**config.mk**
```make
export PLATFORM = ihp-sg13g2
export DESIGN_NAME = digit_scan_ctrl_flat
export DESIGN_NICKNAME = d
export VERILOG_FILES = /design/src/rtl/digit_scan_ctrl_if.sv /design/src/rtl/digit_scan_ctrl.sv /design/src/flat_wrapper.sv
export SDC_FILE = /design/constraint.sdc
export NUM_CORES = 1
export LEC_CHECK = 0
export BUFFER_PORTS_ARGS = -buffer_cell sg13g2_buf_2
export CAP_MARGIN = 20
export CORE_MARGIN = 18
export CORE_UTILIZATION = 63
export CTS_CLUSTER_SIZE = 6
export DETAILED_ROUTE_END_ITERATION = 10
export HOLD_SLACK_MARGIN = 0.08
export PLACE_DENSITY_LB_ADDON = 0.1
export SLEW_MARGIN = 20
export SYNTH_ARGS = -nofsm -noshare
export SYNTH_HDL_FRONTEND = slang
export SYNTH_SLANG_ARGS = --single-unit
export TNS_END_PERCENT = 1
```
**constraint.sdc**
```tcl
create_clock -name clk -period 2.3 [get_ports clk]
set_input_delay 0.115 -clock clk [delete_from_list [all_inputs] [get_ports clk]]
set_output_delay 0.115 -clock clk [all_outputs]
set_load 0.01 [all_outputs]
```
**src/rtl/digit_scan_ctrl_if.sv**
```systemverilog
// Bundle of the load handshake and display-side signals of digit_scan_ctrl.
//   master : upstream/test side; drives en, load_valid, load_data and
//            observes load_ready plus the scan outputs.
//   slave  : the scan sequencer itself.
// Signals:
//   en          scan advance enable
//   load_valid  new 4-digit word offered
//   load_data   digit 0 in [W-1:0] .. digit 3 in [4W-1:3W]
//   load_ready  sequencer can accept load_data this cycle
//   sel_a/sel_b digit index MSB/LSB towards the 2-to-4 decoder
//   digit       value of the currently selected digit
//   blank       display must be dark this cycle
//   frame_done  one-cycle pulse after the digit 3 slot ends
interface digit_scan_ctrl_if #(
  parameter int unsigned W = 4
);
  logic           en;
  logic           load_valid;
  logic [4*W-1:0] load_data;
  logic           load_ready;
  logic           sel_a;
  logic           sel_b;
  logic [W-1:0]   digit;
  logic           blank;
  logic           frame_done;

  modport master (
    output en,
    output load_valid,
    output load_data,
    input  load_ready,
    input  sel_a,
    input  sel_b,
    input  digit,
    input  blank,
    input  frame_done
  );

  modport slave (
    input  en,
    input  load_valid,
    input  load_data,
    output load_ready,
    output sel_a,
    output sel_b,
    output digit,
    output blank,
    output frame_done
  );
endinterface

```
**src/rtl/digit_scan_ctrl.sv**
```systemverilog
// Time-multiplexed scan sequencer for a 4-digit display. Rotates a 2-bit
// digit index (driving the A/B inputs of the 2-to-4 digit decoder) and
// presents the matching digit nibble. New 4-digit words are double-buffered
// and swapped in only at frame boundaries so a frame never mixes values.
// Ports:
//   clk  system clock, rising edge
//   rst  synchronous active-high reset
//   bus  digit_scan_ctrl_if slave modport (load handshake + scan outputs)
// Parameters:
//   DIV  clock cycles per digit slot (>= 2)
//   W    width of one digit value
module digit_scan_ctrl #(
  parameter int unsigned DIV = 4,
  parameter int unsigned W   = 4
) (
  input logic               clk,
  input logic               rst,
  digit_scan_ctrl_if.slave  bus
);

  localparam int unsigned CntW   = (DIV > 1) ? $clog2(DIV) : 1;
  localparam logic [CntW-1:0] CntMax = CntW'(DIV - 1);

  // A one-cycle slot would leave no lit time after the blanking gap.
  if (DIV < 2) begin : gen_div_check
    $error("digit_scan_ctrl: DIV must be at least 2");
  end

  logic [CntW-1:0] cnt_q, cnt_d;
  logic [1:0]      idx_q, idx_d;
  logic [4*W-1:0]  active_q, active_d;
  logic [4*W-1:0]  shadow_q, shadow_d;
  logic            pend_q, pend_d;
  logic            disp_valid_q, disp_valid_d;
  logic            frame_done_q, frame_done_d;

  logic advance;
  logic slot_end;
  logic wrap;
  logic load_fire;

  always_comb begin
    advance   = bus.en && disp_valid_q;
    slot_end  = (cnt_q == CntMax);
    wrap      = advance && slot_end && (idx_q == 2'd3);
    load_fire = bus.load_valid && !pend_q;
  end

  always_comb begin
    cnt_d        = cnt_q;
    idx_d        = idx_q;
    active_d     = active_q;
    shadow_d     = shadow_q;
    pend_d       = pend_q;
    disp_valid_d = disp_valid_q;
    frame_done_d = wrap;

    if (advance) begin
      if (slot_end) begin
        cnt_d = '0;
        idx_d = idx_q + 2'd1;  // 3 -> 0 wraps naturally
      end else begin
        cnt_d = cnt_q + CntW'(1);
      end
    end

    // Swap in the buffered word together with the return to digit 0.
    if (wrap && pend_q) begin
      active_d = shadow_q;
      pend_d   = 1'b0;
    end

    // load_fire implies pend_q == 0, so it never collides with the swap
    // above; a load landing on the wrap cycle waits for the next frame.
    if (load_fire) begin
      if (!disp_valid_q) begin
        active_d     = bus.load_data;
        disp_valid_d = 1'b1;
        cnt_d        = '0;
        idx_d        = 2'd0;
      end else begin
        shadow_d = bus.load_data;
        pend_d   = 1'b1;
      end
    end
  end

  always_ff @(posedge clk) begin
    if (rst) begin
      cnt_q        <= '0;
      idx_q        <= 2'd0;
      active_q     <= '0;
      shadow_q     <= '0;
      pend_q       <= 1'b0;
      disp_valid_q <= 1'b0;
      frame_done_q <= 1'b0;
    end else begin
      cnt_q        <= cnt_d;
      idx_q        <= idx_d;
      active_q     <= active_d;
      shadow_q     <= shadow_d;
      pend_q       <= pend_d;
      disp_valid_q <= disp_valid_d;
      frame_done_q <= frame_done_d;
    end
  end

  // Outputs depend on registered state only.
  logic [W-1:0] digit_mux;

  always_comb begin
    digit_mux = '0;
    unique case (idx_q)
      2'd0: digit_mux = active_q[0*W +: W];
      2'd1: digit_mux = active_q[1*W +: W];
      2'd2: digit_mux = active_q[2*W +: W];
      2'd3: digit_mux = active_q[3*W +: W];
      default: digit_mux = '0;
    endcase
  end

  assign bus.load_ready = ~pend_q;
  assign bus.sel_a      = idx_q[1];
  assign bus.sel_b      = idx_q[0];
  assign bus.digit      = digit_mux;
  // Dark before the first load and for the first cycle of every slot.
  assign bus.blank      = ~disp_valid_q | (cnt_q == '0);
  assign bus.frame_done = frame_done_q;

endmodule

```
**src/flat_wrapper.sv**
```systemverilog
// flat-port wrapper written by rule: the top's interface ports become plain ports
module digit_scan_ctrl_flat 
#(
  parameter int unsigned DIV = 4,
  parameter int unsigned W   = 4
)
  (clk, rst, bus_en, bus_load_valid, bus_load_data, bus_load_ready, bus_sel_a, bus_sel_b, bus_digit, bus_blank, bus_frame_done);
  digit_scan_ctrl_if #(.W(W)) bus_i ();
  input logic clk;
  input logic rst;
  input wire logic [$bits(bus_i.en)-1:0] bus_en;
  input wire logic [$bits(bus_i.load_valid)-1:0] bus_load_valid;
  input wire logic [$bits(bus_i.load_data)-1:0] bus_load_data;
  output wire logic [$bits(bus_i.load_ready)-1:0] bus_load_ready;
  output wire logic [$bits(bus_i.sel_a)-1:0] bus_sel_a;
  output wire logic [$bits(bus_i.sel_b)-1:0] bus_sel_b;
  output wire logic [$bits(bus_i.digit)-1:0] bus_digit;
  output wire logic [$bits(bus_i.blank)-1:0] bus_blank;
  output wire logic [$bits(bus_i.frame_done)-1:0] bus_frame_done;
  assign bus_i.en = bus_en;
  assign bus_i.load_valid = bus_load_valid;
  assign bus_i.load_data = bus_load_data;
  assign bus_load_ready = bus_i.load_ready;
  assign bus_sel_a = bus_i.sel_a;
  assign bus_sel_b = bus_i.sel_b;
  assign bus_digit = bus_i.digit;
  assign bus_blank = bus_i.blank;
  assign bus_frame_done = bus_i.frame_done;
  digit_scan_ctrl #(.DIV(DIV), .W(W)) u_core (.clk(clk), .rst(rst), .bus(bus_i));
endmodule
```
==> results of run 1 <==
[where the power goes]
part / total [W] / switching (W) / internal [W]
Sequential: 0.000981 / 0.0000165 / 0.000965
Clock: 0.000289 / 0.000145 / 0.000145
Combinational: 0.000124 / 0.0000721 / 0.0000519
[per-stage QoR]
step / instance area [µm²] / std cells
after floorplan: 4413 / 266
after global placement: 4416 / 297
after detailed placement: 4416 / 297
after CTS: 4585 / 309
after global routing: 4585 / 309
final: 4585 / 309
[worst paths after layout]
path | end | slack [ps]
setup / recovery | u_core.active_q[3]$_SDFF_PP0_ | 880
hold / removal | u_core.active_q[6]$_SDFF_PP0_ | 90
setup reg to reg | u_core.active_q[3]$_SDFF_PP0_ | 880
hold reg to reg | u_core.shadow_q[15]$_SDFFE_PP0P_ | 300
[cell usage after synthesis]
cell	number
nor2_1	2
a22oi_1	15
and3_1	1
nor4_1	1
nor4_2	1
a21oi_1	17
nand3_1	3
or3_1	1
buf_16	3
nor3_1	5
dfrbpq_1	39
nand3b_1	1
buf_1	6
xnor2_1	1
inv_8	1
o21ai_1	18
a221oi_1	17
dlygate4sd2_1	1
nand4_1	2
and4_1	17
tiehi	1
xor2_1	2
and2_2	1
buf_8	6
buf_2	5
mux4_1	4
nor2b_2	1
buf_4	6
or2_1	15
nand2_1	18
inv_1	17
[logic make-up after synthesis]
group	count (synthesis)
AND/OR/NAND/NOR	69
buffers and inverters	45
AO/OA/AOI/OAI	67
other	1
XOR/XNOR	3
flip-flops	39
multiplexers	4
[sequential cells by signal (all words and copies together) (netlist names)]
register               flops
u_core.cnt_q               2
u_core.idx_q               2
u_core.pend_q              1
u_core.active_q           16
u_core.shadow_q           16
u_core.bus.frame_done      1
u_core.disp_valid_q        1
[per-layer routing]
layer	vias up	global-route usage (%)	wire length, µm
Metal5	-	0	0
Metal4	0	0	118
Metal3	26	12.31	3212
Metal2	780	18.84	3616
Metal1	992	-	-
[final cells by class]
type	count	area (µm²)
Sequential cell	39	1911
Clock inverter	1	5.443
Tie cell	39	283.0
Timing Repair Buffer	60	504.4
Multi-Input combinational cell	143	1640
Fill cell	331	1816
Clock buffer	9	130.6
Inverter	18	110.7
[worst register-to-register path: cells and delay by family, from the launching register on]
family	cells	stage delay, ps
flip-flops	1	220
buffers and inverters	3	570
AO/OA/AOI/OAI	2	240
AND/OR/NAND/NOR	1	250
[cell usage in the layout (no fill, tap or decap)]
| cell type | count |
|---|---|
| and3_1 | 1 |
| or2_1 | 15 |
| inv_1 | 18 |
| xnor2_1 | 1 |
| nor4_1 | 1 |
| nand4_1 | 2 |
| nor4_2 | 1 |
| buf_2 | 28 |
| mux4_1 | 4 |
| buf_4 | 9 |
| and2_2 | 1 |
| nor3_1 | 5 |
| nand3_1 | 3 |
| a22oi_1 | 15 |
| nand3b_1 | 1 |
| a221oi_1 | 17 |
| nor2_1 | 2 |
| and4_1 | 17 |
| tiehi | 39 |
| inv_8 | 1 |
| xor2_1 | 2 |
| or3_1 | 1 |
| buf_1 | 30 |
| dfrbpq_1 | 39 |
| a21oi_1 | 17 |
| nand2_1 | 18 |
| o21ai_1 | 18 |
| nor2b_2 | 1 |
| dlygate4sd3_1 | 2 |
==> flow_metrics.py, run 1 <==
metrics = {
    "setup_path": {
        "crit_start": "u_core.disp_valid_q$_SDFFE_PP0P_",
        "cp-start-kind": "flop",
        "cp_top_family": "buffers and inverters",
        "arrival_ps": 1510,
        "worstSetupPathType": "flop to flop",
        "max_stage_delay_ps": 250,
        "cp.required_ps": 2390,
        "cpMostUsedCell": "buf_1",
        "endpoint_kind": "flop",
        "cpMaxStageDelayCell": "nand3_1",
        "path_depth": 6,
        "path_cells": "buf_1 > nand3_1 > buf_1 > buf_1 > o21ai_1 > a221oi_1",
        "r2r_cells": 6,
        "r2r-start": "u_core.disp_valid_q$_SDFFE_PP0P_",
        "cp_max_fo": 8,
        "crit_buf_inv": 3,
    },
    "drt": {
        "wl_per_cell_um": 22.48,
        "route.detailed.drc": 0,
        "via_per_inst": 5.819,
        "drt-initial-drc-count": 57,
        "first_pass_iters": 4,
        "ant_nets": 0,
        "dr_total_vias": 1798,
        "routed_wl_um": 6947,
    },
    "logic_synthesis": {
        "synth_mux_area_share_pct": 3.685,
        "synth-warning-count": 1,
        "synth_xor_area_share_pct": 1.053,
        "synth.top_cell.area_share_pct": 46.19,
        "yosysUniqueCellTypes": 31,
        "synthesis.area_um2": 4137,
        "synthTopCellsByArea": "dfrbpq_1 (46%), a221oi_1 (6.0%), and4_1 (6.0%)",
        "synth_compound_area_share_pct": 17.58,
        "synth_area_leader_cell": "dfrbpq_1",
        "yosysSeqAreaShare_pct": 46.19,
        "ys_ff_latch": 39,
        "synth_comb_area_leader": "compound AO/OA/AOI/OAI gates",
        "synth_area_per_cell_um2": 18.14,
        "synth_cells": 228,
        "yosys.area_share.simple_pct": 17.33,
    },
    "floorplan": {
        "die_h_um": 117.0,
        "nWellTaps": 0,
        "dieArea_um2": 13700,
        "num_rows": 21,
        "core-area_um2": 6401,
        "initial_core_util_pct": 64.63,
        "io_pins": 29,
        "die_w_um": 117.0,
    },
    "clock_network": {
        "htree_levels": 3,
        "cts_tree": "done",
        "cts_hold_buf": 2,
        "clkSlewWorstSetupHoldPaths_ps": 40,
        "cts_buffers": 9,
        "insertion_delay_ps": 220,
        "root_buffer": "buf_4",
        "numClockSinks": 39,
        "cts-resized-gates": 0,
        "cts_setup_buffers": 0,
        "clockBufferDepth": 2,
    },
    "power": {
        "finalPower_w": 0.001395,
        "irDropWorstVdd_mv": 2.836,
        "power.leakage_nw": 128.5,
        "power.density_nw_per_um2": 304.2,
    },
    "finish": {
        "final_util_pct": 71.63,
        "nNetsFinal": 330,
        "syn_to_final_growth_pct": 10.83,
        "layout-drive-gt1-share_pct": 13.27,
        "insertedDiodeCount": 0,
    },
    "timing": {
        "worst_pin_slew_ps": 311.1,
        "slew-limit-headroom_pct": 87.59,
        "setup_violations": 0,
        "min_period_over_period_pct": 61.87,
        "fmax_ghz": 0.7027,
        "setup_tns_ps": 0,
        "fanout_violations": 0,
        "rsz0062_at_grt": "false",
        "hold_ws_ps": 93.01,
        "finalWorstSetupSlack_ps": 877.0,
        "period_minus_slack_ps": 1423,
        "finalMaxSlewViolations": 0,
        "hold_violations": 0,
        "finalClockSkew_ps": 4.490,
    },
    "worst_hold_path": {
        "hold_depth": 3,
        "worstHoldPathType": "input port to flop",
        "hold_start": "bus_load_data[6]",
    },
    "placement": {
        "post-place-ws_ps": 920.7,
        "place_congestion": 0.4734,
        "io_buffers": 28,
        "dp_hpwl_um": 5690,
    },
    "global_route": {
        "grt_max_degree": 9,
        "grt_pass1_wl_um": 11580,
        "grt.overflow.total": 0,
        "grt_pass1_vias": 1898,
        "grt_usage_pct": 7.578,
        "antenna_found_initial": 0,
    },
    "flow_run": {
        "max_cap_violations": 0,
    },
    "status": {
        "status": "finished clean",
    },
}
(Power assumes the default switching activity.)
==> run 2: changes to the inputs <==
ABC_AREA = 1   (was not set)
CORE_UTILIZATION = 52   (was 63)
clock period = 1.3 ns   (was 2.3 ns; I/O delays follow)
==> run 2 against run 1 <==
Compared with the run above: setup slack got worse by 700 ps; global-route usage fell by 0.57 points; register-to-register slack got worse by 680 ps; total power rose by 80%; via count rose by 1.9%; critical endpoint is now u_core.active_q[15]$_SDFF_PP0_; first-iteration DRC count rose by 84%; sequential cell count did not move; clock skew rose by 0.59 ps.
==> flow_metrics.py, run 2 <==
metrics = {
    "global_route": {
        "grt_pass1_wl_um": 11280,
        "grt_util_metal2_pct": 17.25,
        "antenna_found_initial": 0,
        "grt_pass1_vias": 1959,
        "grt.overflow.total": 0,
        "global_route.peak_usage_layer": "Metal2",
        "grt_util_metal4_pct": 0,
        "grt_usage_pct": 7.007,
        "grt_use_metal3_pct": 11.43,
        "grt_max_degree": 9,
    },
    "logic_synthesis": {
        "synth_mux_area_share_pct": 0,
        "yosysMostFrequentCell": "nand2_1",
        "yosysSeqAreaShare_pct": 49.46,
        "synth_cells": 249,
        "yosysUniqueCellTypes": 24,
        "synth_compound_area_share_pct": 12.21,
        "ys_ff_latch": 39,
        "synth_area_leader_cell": "dfrbpq_1",
        "synthesis.area_um2": 3863,
        "synthFlopType": "dfrbpq_1",
        "yosys.area_share.simple_pct": 28.09,
        "synth_xor_area_share_pct": 0,
        "synth.top_cell.area_share_pct": 49.46,
        "synth_area_per_cell_um2": 15.51,
        "synthTopCellsByArea": "dfrbpq_1 (49%), nand2_1 (7.7%), nor2b_1 (7.3%)",
        "synthTopCellsByCount": "nand2_1 (41), dfrbpq_1 (39), nor2b_1 (31)",
        "synth_comb_area_leader": "simple AND/OR/NAND/NOR gates",
        "synth-warning-count": 1,
    },
    "timing": {
        "fanout_violations": 0,
        "finalMaxSlewViolations": 0,
        "setup_violations": 0,
        "min_period_over_period_pct": 86.41,
        "hold_violations": 0,
        "fmax_ghz": 0.8902,
        "rsz0062_at_grt": "false",
        "period_minus_slack_ps": 1123,
        "worst_pin_slew_ps": 198.7,
        "setup_tns_ps": 0,
        "finalClockSkew_ps": 5.082,
        "slew-limit-headroom_pct": 92.08,
    },
    "floorplan": {
        "die_w_um": 122.2,
        "nWellTaps": 0,
        "die_h_um": 122.2,
        "num_rows": 22,
        "initial_core_util_pct": 54.06,
        "dieArea_um2": 14930,
        "core-area_um2": 7145,
        "io_pins": 29,
    },
    "clock_network": {
        "insertion_delay_ps": 220,
        "htree_levels": 3,
        "root_buffer": "buf_4",
        "clockBufferDepth": 2,
        "cts_tree": "done",
        "cts_buffers": 9,
        "cts-resized-gates": 0,
        "clkSlewWorstSetupHoldPaths_ps": 40,
        "cts_hold_buf": 18,
        "numClockSinks": 39,
        "cts_setup_buffers": 0,
    },
    "finish": {
        "nNetsFinal": 376,
        "regArea_um2": 1911,
        "multi_input_area_um2": 1557,
        "fillers": 370,
        "insertedDiodeCount": 0,
        "mostFrequentLayoutCells": "nand2_1 (41), dfrbpq_1 (39), tiehi (39)",
        "layout-drive-gt1-share_pct": 19.15,
        "final_common_cell": "nand2_1",
        "syn_to_final_growth_pct": 25.27,
        "postLayoutCellArea_um2": 4839,
        "reg_top3": "u_core.active_q x16, u_core.shadow_q x16",
    },
    "drt": {
        "drt-initial-drc-count": 105,
        "ant_nets": 0,
        "route.detailed.drc": 0,
        "dr_total_vias": 1832,
        "routed_wl_um": 6821,
        "wl_per_cell_um": 19.21,
        "via_per_inst": 5.161,
        "first_pass_iters": 4,
    },
    "power": {
        "combPwrFrac_pct": 10.4,
        "p_int_w": 0.002090,
        "power.density_nw_per_um2": 520.2,
        "seq_power_share_pct": 68.9,
        "irDropWorstVdd_mv": 7.727,
        "swShare_pct": 16.95,
        "p_sw_w": 0.0004267,
        "clock_power_share_pct": 20.7,
        "power.leakage_nw": 170.3,
    },
    "setup_path": {
        "crit_start": "bus_en",
        "cp_max_fo": 8,
        "worstSetupPathType": "input port to flop",
        "r2r-start": "u_core.disp_valid_q$_SDFFE_PP0P_",
        "cp-start-kind": "input port",
        "r2r_cells": 8,
        "endpoint_kind": "flop",
        "arrival_ps": 1230,
        "cp.required_ps": 1400,
        "crit_path_end": "u_core.active_q[15]$_SDFF_PP0_",
        "r2r_setup_slack_ps": 200,
        "crit-reg2reg-capture": "u_core.active_q[15]$_SDFF_PP0_",
    },
    "placement": {
        "dp_hpwl_um": 5137,
        "placed_cell_area_um2": 4409,
        "place_congestion": 0.4661,
        "io_buffers": 28,
    },
    "worst_hold_path": {
        "worstHoldPathType": "input port to flop",
    },
    "flow_run": {
        "max_cap_violations": 0,
    },
    "status": {
        "status": "finished clean",
    },
}
-- run 2: power by group through the flow --
stage	sequential (W)	clock [W]	combinational, W
2_1_floorplan	0.00174	0	0.000174
3_3_place_gp	0.00175	0	0.000223
3_5_place_dp	0.00175	0	0.000226
4_1_cts	0.00173	0.000534	0.000259
5_1_grt	0.00174	0.000582	0.000293
6_report	0.00173	0.000521	0.000262
-- run 2: critical path, cell delays in order --
cell	delay (ps)
dlygate4sd3_1	350
buf_2	80
nand2_2	60
nor3_2	90
buf_2	140
buf_1	170
nand4_1	130
nand2_1	70
nor2_1	40
nor2b_1	40
-- run 2: area by class of cell --
| type | count | area share [%] |
|---|---|---|
| clock inverter | 1 | 0.1125 |
| clock buffer | 9 | 2.700 |
| inverter | 25 | 3.000 |
| tie | 39 | 5.849 |
| timing repair buffer | 72 | 16.69 |
| multi-input combinational | 170 | 32.17 |
| sequential | 39 | 39.48 |
-- run 2: per-stage QoR --
| step | util (%) | power (W) | setup WS [ps] | std cells | hold WS (ps) |
|---|---|---|---|---|---|
| 2_1_floorplan | - | 0.001916 | 426.3 | 287 | 117.7 |
| 3_3_place_gp | 61.71 | 0.001976 | 278.9 | 327 | 210.3 |
| 3_5_place_dp | 61.71 | 0.001979 | 216.3 | 327 | 211.1 |
| 4_1_cts | 67.72 | 0.002527 | 193.4 | 355 | 96.38 |
| 5_1_grt | 67.72 | 0.002613 | 65.89 | 355 | 92.69 |
| 6_report | 67.72 | 0.002517 | 176.7 | 355 | 105.1 |
-- run 2: routing by layer --
metal | vias up | routed length, µm
Metal5 | - | 0
Metal3 | 17 | 3234
Metal2 | 802 | 3512
Metal1 | 1013 | -
Metal4 | 0 | 75
-- run 2: how the worst min path moves through the flow --
stage                              start                                to  cells past startpoint
final                     bus_load_valid  u_core.disp_valid_q$_SDFFE_PP0P_                      4
after global routing      bus_load_valid  u_core.disp_valid_q$_SDFFE_PP0P_                      4
after CTS                 bus_load_valid  u_core.disp_valid_q$_SDFFE_PP0P_                      4
after detailed placement             rst  u_core.disp_valid_q$_SDFFE_PP0P_                      2
after global placement               rst  u_core.bus.frame_done$_SDFF_PP0_                      2
after floorplan                      rst  u_core.disp_valid_q$_SDFFE_PP0P_                      1
-- run 2: logic make-up after synthesis --
kind of cell	after synthesis
other	1
DFF	39
AOI/OAI and AO/OA	43
buffers and inverters	39
and+or+nand+nor	127
==> run 3: changes to the inputs <==
CORE_UTILIZATION = 62   (was 52)
CTS_CLUSTER_DIAMETER = 200   (was not set)
clock period = 1.32 ns   (was 1.3 ns; I/O delays follow)
==> run 3 against run 2 <==
Compared with the run above: wire length down 2.9%; critical path type is now flop to flop; global-route usage up 0.59 points; design area down 2.0%; setup slack worse by 47 ps; sequential power about the same.
==> flow_metrics.py, run 3 (synthesis results as in run 2) <==
metrics = {
    "setup_path": {
        "path_cells": "nand2_1 > inv_1 > buf_2 > buf_1 > nand4_1 > nand2_1 > nor2_1 > nor2b_1",
        "cpMostUsedCell": "nand2_1",
        "r2r_cells": 8,
        "cpMaxStageDelayCell": "dfrbpq_1",
        "crit-reg2reg-capture": "u_core.active_q[6]$_SDFF_PP0_",
        "arrival_ps": 1290,
        "r2r_setup_slack_ps": 130,
        "worstSetupPathType": "flop to flop",
        "max_stage_delay_ps": 250,
        "cp-start-kind": "flop",
        "endpoint_kind": "flop",
        "r2r-start": "u_core.idx_q[0]$_SDFF_PP0_",
        "cp_max_fo": 8,
        "cp.required_ps": 1420,
    },
    "drt": {
        "dr_total_vias": 1869,
        "first_pass_iters": 4,
        "wl_metal2_um": 3345,
        "route.detailed.drc": 0,
        "via_per_inst": 5.325,
        "routed_wl_um": 6622,
        "wl_metal4_um": 204,
        "wl_per_cell_um": 18.87,
        "wl_metal3_um": 3072,
        "ant_nets": 0,
        "drt-initial-drc-count": 127,
    },
    "clock_network": {
        "cts_buffers": 9,
        "htree_levels": 3,
        "cts-resized-gates": 0,
        "clockBufferDepth": 2,
        "insertion_delay_ps": 220,
        "cts_setup_buffers": 0,
        "root_buffer": "buf_4",
        "clkSlewWorstSetupHoldPaths_ps": 40,
        "cts_tree": "done",
        "numClockSinks": 39,
        "cts_hold_buf": 18,
    },
    "worst_hold_path": {
        "hold_depth": 4,
        "worstHoldPathType": "input port to flop",
        "hold_start": "bus_load_valid",
        "holdPathEnd": "u_core.disp_valid_q$_SDFFE_PP0P_",
    },
    "finish": {
        "nNetsFinal": 372,
        "layout-drive-gt1-share_pct": 17.95,
        "insertedDiodeCount": 0,
        "final_common_cell": "nand2_1",
        "fillers": 266,
        "mostFrequentLayoutCells": "nand2_1 (41), dfrbpq_1 (39), tiehi (39)",
        "final_util_pct": 80.18,
        "reg_top3": "u_core.active_q x16, u_core.shadow_q x16",
        "syn_to_final_growth_pct": 22.78,
    },
    "placement": {
        "post-place-ws_ps": 187.7,
        "io_buffers": 28,
        "dp_hpwl_um": 4878,
        "place_congestion": 0.4705,
    },
    "floorplan": {
        "die_h_um": 114.9,
        "num_rows": 20,
        "dieArea_um2": 13210,
        "io_pins": 29,
        "die_w_um": 114.9,
        "nWellTaps": 0,
        "initial_core_util_pct": 65.31,
        "core-area_um2": 5915,
    },
    "global_route": {
        "grt_pass1_wl_um": 10990,
        "grt_usage_pct": 7.592,
        "grt.overflow.total": 0,
        "grt_max_degree": 9,
        "antenna_found_initial": 0,
        "grt_pass1_vias": 1986,
    },
    "power": {
        "finalPower_w": 0.002462,
        "power.density_nw_per_um2": 519.0,
        "power.leakage_nw": 99.07,
        "p_sw_w": 0.0004121,
        "seq_power_share_pct": 69.4,
        "irDropWorstVdd_mv": 4.338,
        "p_int_w": 0.002049,
        "combPwrFrac_pct": 10.1,
        "clock_power_share_pct": 20.5,
        "swShare_pct": 16.74,
    },
    "flow_run": {
        "max_cap_violations": 0,
    },
    "timing": {
        "slew-limit-headroom_pct": 92.14,
        "hold_ws_ps": 112.5,
        "worst_pin_slew_ps": 197.0,
        "fanout_violations": 0,
        "hold_violations": 0,
        "finalMaxSlewViolations": 0,
        "setup_tns_ps": 0,
        "finalWorstSetupSlack_ps": 129.5,
        "fmax_ghz": 0.8399,
        "period_minus_slack_ps": 1191,
        "finalClockSkew_ps": 4.632,
        "rsz0062_at_grt": "false",
        "min_period_over_period_pct": 90.19,
        "setup_violations": 0,
    },
    "status": {
        "status": "finished clean",
    },
}
## run 3: critical path: cells and delay by family, from the launching register on
| family | cells | cell delay [ps] |
|---|---|---|
| DFF | 1 | 250 |
| buffers and inverters | 3 | 430 |
| and+or+nand+nor | 5 | 410 |
## run 3: layout make-up
| type | count | area, µm² | area share (%) |
|---|---|---|---|
| Sequential cell | 39 | 1911 | 40.28 |
| Clock inverter | 1 | 5.443 | 0.1148 |
| Inverter | 25 | 145.2 | 3.060 |
| Clock buffer | 9 | 130.6 | 2.754 |
| Timing Repair Buffer | 68 | 711.2 | 15.00 |
| Tie cell | 39 | 283.0 | 5.968 |
| Multi-Input combinational cell | 170 | 1557 | 32.82 |
## run 3: per-layer routing
layer	track usage, %	vias to the layer above	part of all wire, %
Metal3	12.40	42	46
Metal2	18.69	826	51
Metal5	0	-	0
Metal4	0	0	3.1
Metal1	-	1001	-
## run 3: power by group through the flow
stage                     logic, W  clock network (W)  registers, W
after global placement    0.000206                  0       0.00172
after floorplan           0.000172                  0       0.00172
final                     0.000248           0.000505       0.00171
after global routing      0.000278           0.000556       0.00171
after detailed placement  0.000210                  0       0.00173
after CTS                 0.000244           0.000512       0.00171
## run 3: stage by stage
step | area [µm²] | cells
2_1_floorplan | 4139 | 287
3_3_place_gp | 4313 | 323
3_5_place_dp | 4313 | 323
4_1_cts | 4743 | 351
5_1_grt | 4743 | 351
6_report | 4743 | 351
## run 3: worst max-delay path by stage
| stage | cells after the start | endpoint | startpoint | slack, ps |
|---|---|---|---|---|
| 6_report | 8 | u_core.active_q[6]$_SDFF_PP0_ | u_core.idx_q[0]$_SDFF_PP0_ | 130 |
| 3_5_place_dp | 8 | u_core.active_q[14]$_SDFF_PP0_ | u_core.idx_q[0]$_SDFF_PP0_ | 190 |
| 2_1_floorplan | 8 | u_core.active_q[9]$_SDFF_PP0_ | u_core.disp_valid_q$_SDFFE_PP0P_ | 450 |
| 4_1_cts | 8 | u_core.active_q[6]$_SDFF_PP0_ | u_core.idx_q[0]$_SDFF_PP0_ | 140 |
| 3_3_place_gp | 8 | u_core.active_q[15]$_SDFF_PP0_ | u_core.idx_q[0]$_SDFF_PP0_ | 210 |
| 5_1_grt | 8 | u_core.active_q[6]$_SDFF_PP0_ | u_core.idx_q[0]$_SDFF_PP0_ | 30 |
